File: src/rtl/fft_common_pkg.sv
// ----------------------------------------------------------------------------
// fft_common_pkg
//   Shared definitions for the iterative FFT datapath blocks.
//   - EN_LEVEL_HIGH / EN_LEVEL_LOW : values for a block's EN_LEVEL parameter,
//     naming which level of EN means "advance".
//   - count_width(depth)           : width of an occupancy counter able to
//     hold every value 0..depth.
// ----------------------------------------------------------------------------
package fft_common_pkg;

    localparam bit EN_LEVEL_HIGH = 1'b1;
    localparam bit EN_LEVEL_LOW  = 1'b0;

    // Bits needed to represent 0..depth inclusive (never less than 1).
    function automatic int count_width(input int depth);
        if (depth < 1) begin
            return 1;
        end
        return $clog2(depth + 1);
    endfunction

endpackage

File: src/rtl/pipe_stage.sv
// ----------------------------------------------------------------------------
// pipe_stage
//   One slot of the elastic pipeline: a valid bit plus a data word.
//   When i_ADV is high the slot takes its predecessor's valid bit; the data
//   word is only overwritten when the incoming word is valid, so the data
//   register does not toggle while bubbles pass through.
//
//   Ports
//     CLK           clock, posedge
//     RST           asynchronous reset, active-low
//     i_FLUSH       synchronous clear of the valid bit (and data if RESET_DATA)
//     i_ADV         slot advances this cycle (load from predecessor)
//     i_VALID       predecessor valid bit
//     i_DATA        predecessor data word
//     o_VALID       slot valid bit
//     o_DATA        slot data word
//
//   RESET_DATA=1 : data cleared on reset and on flush.
//   RESET_DATA=0 : data register has no reset; it simply holds its last load.
// ----------------------------------------------------------------------------
module pipe_stage
    import fft_common_pkg::*;
#(
    parameter int BITNESS    = 16,
    parameter bit RESET_DATA = 1'b1
) (
    input  logic               CLK,
    input  logic               RST,
    input  logic               i_FLUSH,
    input  logic               i_ADV,
    input  logic               i_VALID,
    input  logic [BITNESS-1:0] i_DATA,
    output logic               o_VALID,
    output logic [BITNESS-1:0] o_DATA
);

    logic valid_q;
    logic [BITNESS-1:0] data_q;

    always_ff @(posedge CLK or negedge RST) begin
        if (!RST) begin
            valid_q <= 1'b0;
        end else if (i_FLUSH) begin
            valid_q <= 1'b0;
        end else if (i_ADV) begin
            valid_q <= i_VALID;
        end
    end

    generate
        if (RESET_DATA) begin : g_data_rst
            always_ff @(posedge CLK or negedge RST) begin
                if (!RST) begin
                    data_q <= '0;
                end else if (i_FLUSH) begin
                    data_q <= '0;
                end else if (i_ADV && i_VALID) begin
                    data_q <= i_DATA;
                end
            end
        end else begin : g_data_norst
            // No reset on the data flop. RST still gates the load so that an
            // edge seen while reset is held cannot capture a new word.
            always_ff @(posedge CLK) begin
                if (RST && !i_FLUSH && i_ADV && i_VALID) begin
                    data_q <= i_DATA;
                end
            end
        end
    endgenerate

    assign o_VALID = valid_q;
    assign o_DATA  = data_q;

endmodule

File: src/rtl/param_pipe_reg.sv
// ----------------------------------------------------------------------------
// param_pipe_reg
//   DEPTH-stage elastic pipeline register with per-stage valid bits,
//   bubble collapsing, global stall (EN), synchronous flush and a registered
//   occupancy count. Stage 0 is the input side, stage DEPTH-1 the output side.
//
//   Ports
//     CLK      clock, posedge
//     RST      asynchronous reset, active-low
//     EN       global advance enable; active level set by EN_LEVEL
//     i_FLUSH  synchronous flush, active-high, wins over EN and transfers
//     i_VALID  input word valid
//     o_READY  pipeline accepts input this cycle
//     i_DATA   input word
//     o_VALID  output word valid (valid bit of stage DEPTH-1)
//     i_READY  downstream accepts output
//     o_DATA   output word (data of stage DEPTH-1)
//     o_COUNT  number of valid stages, 0..DEPTH
//
//   Handshake: a word moves across an interface on a rising CLK edge when
//   VALID and READY are both high in that cycle (and EN is active). A source
//   holds VALID and DATA steady until that edge; READY never depends on
//   VALID, so o_READY is a function of i_READY, EN and the stage valid bits
//   only. There is no combinational path from i_VALID or i_DATA to any
//   output. A flush does not lower o_READY: a word offered in the flush
//   cycle counts as taken by the source and is discarded here.
// ----------------------------------------------------------------------------
module param_pipe_reg
    import fft_common_pkg::*;
#(
    parameter int BITNESS    = 16,
    parameter int DEPTH      = 2,
    parameter bit RESET_DATA = 1'b1,
    parameter bit EN_LEVEL   = EN_LEVEL_HIGH
) (
    input  logic                          CLK,
    input  logic                          RST,
    input  logic                          EN,
    input  logic                          i_FLUSH,
    input  logic                          i_VALID,
    output logic                          o_READY,
    input  logic [BITNESS-1:0]            i_DATA,
    output logic                          o_VALID,
    input  logic                          i_READY,
    output logic [BITNESS-1:0]            o_DATA,
    output logic [count_width(DEPTH)-1:0] o_COUNT
);

    localparam int CW = count_width(DEPTH);

    logic               en_act;
    logic [DEPTH-1:0]   adv;
    logic               v      [DEPTH];
    logic [BITNESS-1:0] d      [DEPTH];
    logic               v_prev [DEPTH];
    logic [BITNESS-1:0] d_prev [DEPTH];
    logic [CW-1:0]      cnt_nxt;
    logic [CW-1:0]      cnt_q;

    assign en_act = (EN == EN_LEVEL);

    // Advance chain. adv[k] = en_act & (!v[k] | adv[k+1]) with the tail fed
    // by i_READY; unrolled, a stage advances when any stage at or beyond it
    // is empty or the output is being taken. That is what lets an empty
    // stage swallow its predecessor while the output end is stalled.
    always_comb begin : adv_chain
        logic room;
        room = i_READY;
        adv  = '0;
        for (int k = DEPTH - 1; k >= 0; k--) begin
            room   = room | ~v[k];
            adv[k] = en_act & room;
        end
    end

    assign o_READY = adv[0];

    genvar k;
    generate
        for (k = 0; k < DEPTH; k++) begin : g_stage
            if (k == 0) begin : g_head
                assign v_prev[k] = i_VALID;
                assign d_prev[k] = i_DATA;
            end else begin : g_body
                assign v_prev[k] = v[k-1];
                assign d_prev[k] = d[k-1];
            end

            pipe_stage #(
                .BITNESS    (BITNESS),
                .RESET_DATA (RESET_DATA)
            ) u_stage (
                .CLK     (CLK),
                .RST     (RST),
                .i_FLUSH (i_FLUSH),
                .i_ADV   (adv[k]),
                .i_VALID (v_prev[k]),
                .i_DATA  (d_prev[k]),
                .o_VALID (v[k]),
                .o_DATA  (d[k])
            );
        end
    endgenerate

    // Occupancy is the popcount of the valid bits the stages will hold after
    // this edge, registered so it changes on the same edge as the bits.
    always_comb begin : count_next
        logic nv;
        cnt_nxt = '0;
        for (int j = 0; j < DEPTH; j++) begin
            nv      = i_FLUSH ? 1'b0 : (adv[j] ? v_prev[j] : v[j]);
            cnt_nxt = cnt_nxt + CW'(nv);
        end
    end

    always_ff @(posedge CLK or negedge RST) begin
        if (!RST) begin
            cnt_q <= '0;
        end else begin
            cnt_q <= cnt_nxt;
        end
    end

    assign o_VALID = v[DEPTH-1];
    assign o_DATA  = d[DEPTH-1];
    assign o_COUNT = cnt_q;

endmodule

File: config.mk
export PLATFORM = asap7
export DESIGN_NAME = param_pipe_reg
export DESIGN_NICKNAME = d
export VERILOG_FILES = /design/src/rtl/fft_common_pkg.sv /design/src/rtl/pipe_stage.sv /design/src/rtl/param_pipe_reg.sv
export SDC_FILE = /design/constraint.sdc
export NUM_CORES = 1
export LEC_CHECK = 0
export ABC_AREA = 1
export BUFFER_PORTS_ARGS = -buffer_cell BUFx4_ASAP7_75t_R
export CAP_MARGIN = 30
export CORE_ASPECT_RATIO = 1.25
export CORE_MARGIN = 1
export CORE_UTILIZATION = 40
export CORNER = TC
export DETAILED_ROUTE_END_ITERATION = 16
export HOLD_SLACK_MARGIN = 12.0
export PLACE_DENSITY = 0.61
export SLEW_MARGIN = 5
export SYNTH_ARGS = -nofsm -noshare
export SYNTH_HDL_FRONTEND = slang
export SYNTH_SLANG_ARGS = --single-unit
File: constraint.sdc
# times in ps, capacitances in fF
create_clock -name CLK -period 280 [get_ports CLK]
set_clock_uncertainty 20 [all_clocks]
set_input_delay 56 -clock CLK [delete_from_list [all_inputs] [get_ports CLK]]
set_output_delay 56 -clock CLK [all_outputs]
set_load 10 [all_outputs]
# [Word level (Yosys, flattened, before mapping)]
# Index checks and enable logic that the tools add are counted.
[op_classes] multipliers=0 shift=0 n_eq_ne=0 order_cmp=0 div=0 mux=8 reduce_logical=4 n_bitwise=6 add_sub_neg=1
[op_table] op="2-to-1 mux 16 bit" n=4
[op_table] op="2-to-1 mux 1 bit" n=4
[op_table] op="nonzero test 2 bit" n=2
[op_table] op="adder 1 x 1 -> 2 bit" n=1
[op_table] op="AND 1 bit" n=2
[op_table] op="logical AND 1 bit" n=2
[op_table] op="NOT 1 bit" n=2
[op_table] op="bitwise OR 1 bit" n=2
[totals] ramBits=0 reg_bits=36 in_bits=22 word_cells=24 latch_bits=0 out_inout_bits=20 mem_count=0 romBits=0

# [Longest topological paths before layout]
[depth] word_depth=7 depth_mapped=6 depth_no_buf=5

# [By module]
# Synthesis repeated with hierarchy kept, for this count alone.
[hier_totals] hier_cells=262 area_unflattened_um2=33.330
[modules_own_cells] mod="pipe_stage" seq_area_each_um2=6.444 area_per_inst_um2=15.353 instances=2 cells_each=119
[modules_own_cells] mod="param_pipe_reg" seq_area_each_um2=0.758 area_per_inst_um2=2.624 instances=1 cells_each=24

# [Worst setup path before layout]
# No wires, ideal clock.
[synth_path] kind="reg2reg" startpoint="register g_stage[1].u_stage.valid_q" endpoint="register g_stage[0].u_stage.data_q[0]" n_path_buf=2 synth_period_minus_slack_ps=273.7 stages_incl_launch_ff=7 setup_time_ps=28.0 setup_slack_ps=6.3 arrival_time_ps=225.8 required_ps=232.0 path_cell_list="DFFASRHQNx1 > OAI21x1 > NAND2x2 > AO21x1 > BUFx6f > BUFx12f > OAI21x1"
[synth_between] elab_chain_cells=6
[synth_rtl] item="start, declared" line_no="pipe_stage.sv:37" source="logic valid_q;"
[synth_rtl] item="start signal, assigned" line_no="pipe_stage.sv:46" source="valid_q <= i_VALID;"
[synth_rtl] item="NOT 1 bit" line_no="param_pipe_reg.sv:71" source="room = room | ~v[k];"
[synth_rtl] item="bitwise OR 1 bit (2 in a row)" line_no="param_pipe_reg.sv:71"
[synth_rtl] item="AND 1 bit" line_no="param_pipe_reg.sv:72" source="adv[k] = en_act & room;"
[synth_rtl] item="via o_READY" line_no="param_pipe_reg.sv:41" source="output logic o_READY,"
[synth_rtl] item="logical AND 1 bit" line_no="pipe_stage.sv:57" source="end else if (i_ADV && i_VALID) begin"
[synth_rtl] item="nonzero test 2 bit (no line)"
[synth_rtl] item="end signal, assigned" line_no="pipe_stage.sv:58" source="data_q <= i_DATA;"
[synth_rtl] item="end, declared" line_no="pipe_stage.sv:38" source="logic [BITNESS-1:0] data_q;"
# The timed path passes the listed nets, and every way through them passes these cells.
# A chain may end at the register's enable or synchronous reset.

# [Worst setup path after layout]
[layout_path] startpoint="register g_stage[1].u_stage.valid_q" endpoint="output o_VALID"
[layout_lines] item="end, declared" line_no="param_pipe_reg.sv:43" source="output logic o_VALID,"
# No word-level cell between the ends.

==> results.tsv <==
metric	value	unit
p_sw_share	37.7	%
clk_pin_slew	34	ps
design.die.area	100	sq um
layout_setup_ws	12.5	ps
critical_path_class	flop to output pin	
fin_nets	258	
yosys-top-cells-area	DFFASRHQNx1 53%, NAND3x1 10%, OAI22x1 9.1%	
async_flop_share	100	%
cts_buffers	5	
r2r_end	g_stage[1].u_stage.o_DATA[9]$_DFFE_PN0P_	
drc_errors	0	
diodes	0	
ys_ff_latch	36	
postRouteAntennaNets	0	
grt_max_degree	28	
intPower	0.157	mW
synthTopCellsByCount	36 x DFFASRHQNx1, 23 x INVx1, 20 x OAI21x1	
dp_hpwl	332	microns
syn_area	25.6	sq um
synthDistinctLibCells	18	
cap_violations	0	
syn_to_final_growth	32.4	%
arrival	191	ps
routed_wl	450	microns
seq_area_frac_synth	53.3	%
num_vias	1646	
htree_levels	2	
hold_class	input pin to flop	
ys.flop_type	DFFASRHQNx1	
maxClockFrequency	3740	MHz
dr.pass1.iters	2	
outcome	finished clean	
post_drt_wl_per_cell	1.50	microns
slew_violations	0	
synth.most_common_cell	DFFASRHQNx1	
rrSetupSlack	29	ps
start_util	41.9	%
cts_tree	built	
pin_count	42	
power_density	7430	nW/um^2
grt_pass1_wl	770	microns
fp.dieW	9.15	microns
fillers	332	
final_hold_viol_count	0	
cts_buffer_depth	2	
grtUsagem2	11.8	%
critPathLaunchType	flop	
power.share.sequential	41.4	%
rsz0062_at_grt	false	
place_ws	22.9	ps
drive_above_1_share	35.0	%
root_buffer	BUFx2	
portBuffers	41	
worstSetupStartpoint	g_stage[1].u_stage.o_VALID$_DFF_PN0_	
timing.rr.start	g_stage[1].u_stage.o_VALID$_DFF_PN0_	
grtUsageTotal	5.92	%
whs	13.0	ps
p_sw	0.0949	mW
fin_crit	267	ps
syn_avg_cell_area	0.173	sq um
m4_usage	2.60	%
min_path_cells	3	
final_util	55.4	%
pwr-share-clk	34.4	%
stdcell_count	301	
yosysTopAreaCellShare	53.3	%
setup_tns	0	ps
min_from	i_DATA[7]	
p_leak	23.0	nW
cp_data_required_time	204	ps
via_per_inst	5.47	
netlist_instances	148	
hold_end	g_stage[0].u_stage.o_DATA[7]$_DFFE_PN0P_	
die_height	10.9	microns
grt_pass1_vias	1704	
cp_max_fo	2	
gp_congestion	0.547	
relSlewSlack	61.8	%
placed_cells	270	
pwr-share-comb	24.2	%
rr_worst_depth	5	
final-setup-viol-count	0	
period_share	95.5	%
ir_worst_vdd	1860	uV
first_iter_violations	8	
worstMarginPinSlew	122	ps
end_kind	output pin	
grtUsagem3	12.1	%
synth.largest_area_cell	DFFASRHQNx1	
busiest_layer	M3	
clk_latency	52	ps
ys_warn_count	1	
coreArea	61.1	sq um
num_rows	32	
clkSinkCount	36	
globalRouteOverflowTotal	0	
## per-layer routing
layer	wire, microns	up-vias
M7	0	-
M6	0	0
M5	22	0
M4	40	24
M3	229	87
M2	157	928
M1	-	607
## sequential cells by signal (all words and copies together), names as in the netlist
| name | cells |
|---|---|
| g_stage.u_stage.o_DATA | 32 |
| g_stage.u_stage.o_VALID | 2 |
| o_COUNT | 2 |
## area by class of cell
type | instances | area [sq um] | share of cell area, %
Sequential cell | 36 | 13.6 | 40.3
Multi-Input combinational cell | 63 | 8.49 | 25.1
Timing Repair Buffer | 70 | 6.53 | 19.3
Tap cell | 64 | 1.87 | 5.51
Tie cell | 36 | 1.57 | 4.65
Inverter | 24 | 1.06 | 3.14
Clock buffer | 7 | 0.612 | 1.81
Clock inverter | 1 | 0.0875 | 0.258
## critical path: stages (launching register included)
cell         delay (ps)
DFFASRHQNx1          69
BUFx3                26
INVx1                14
BUFx4f               29
## power groups by stage
stage / sequential [mW] / clock [mW] / combinational [mW]
2_1_floorplan: 0.107 / 0 / 0.0395
3_3_place_gp: 0.108 / 0 / 0.0539
3_5_place_dp: 0.108 / 0 / 0.0545
4_1_cts: 0.104 / 0.0875 / 0.0603
5_1_grt: 0.105 / 0.0912 / 0.0640
6_report: 0.104 / 0.0866 / 0.0610
## how the worst max path moves through the flow
stage	to	slack, ps	cells after the start
2_1_floorplan	g_stage[0].u_stage.o_DATA[0]$_DFFE_PN0P_	6	6
3_3_place_gp	g_stage[1].u_stage.o_DATA[2]$_DFFE_PN0P_	27	5
3_5_place_dp	g_stage[1].u_stage.o_DATA[7]$_DFFE_PN0P_	23	5
4_1_cts	o_READY	2	3
5_1_grt	o_VALID	5	3
6_report	o_VALID	13	3
## placed cells by master, fill, tap and decap left out, drive strengths merged
cell type	n
INV	25
OA21	1
XOR2	1
NAND3	16
NOR2	1
OAI21	20
TIEHI	36
AO21	1
DFFASRHQN	36
BUF	77
NAND2	4
OAI22	16
AOI21	3
## kinds of logic (layout without fill, tap and decap cells)
family          count (synthesis)  count (layout)  synth area share, %
other cells                     1              36                0.171
flops                          36              36                 53.3
simple gates                   21              21                 12.2
xor+xnor                        1               1                0.627
compound gates                 41              41                 20.3
buf+inv                        48             102                 13.3
## stage by stage
stage                     instance area [sq um]  power, mW
after floorplan                            27.1      0.147
after global placement                     31.4      0.162
after detailed placement                   31.4      0.162
after CTS                                  33.6      0.252
after global routing                       33.9      0.260
final                                      33.9      0.252
## repair_timing
| action | in CTS | in global routing |
|---|---|---|
| pin swaps | 1 | 1 |
| hold endpoints to repair | 49 | 2 |
| endpoints found under the setup margin | 1 | 2 |
| setup buffers | 3 | 1 |
| hold buffers | 17 | 2 |
| gates resized for setup | 0 | 2 |
Note: power is estimated with default switching activity, not from simulation.
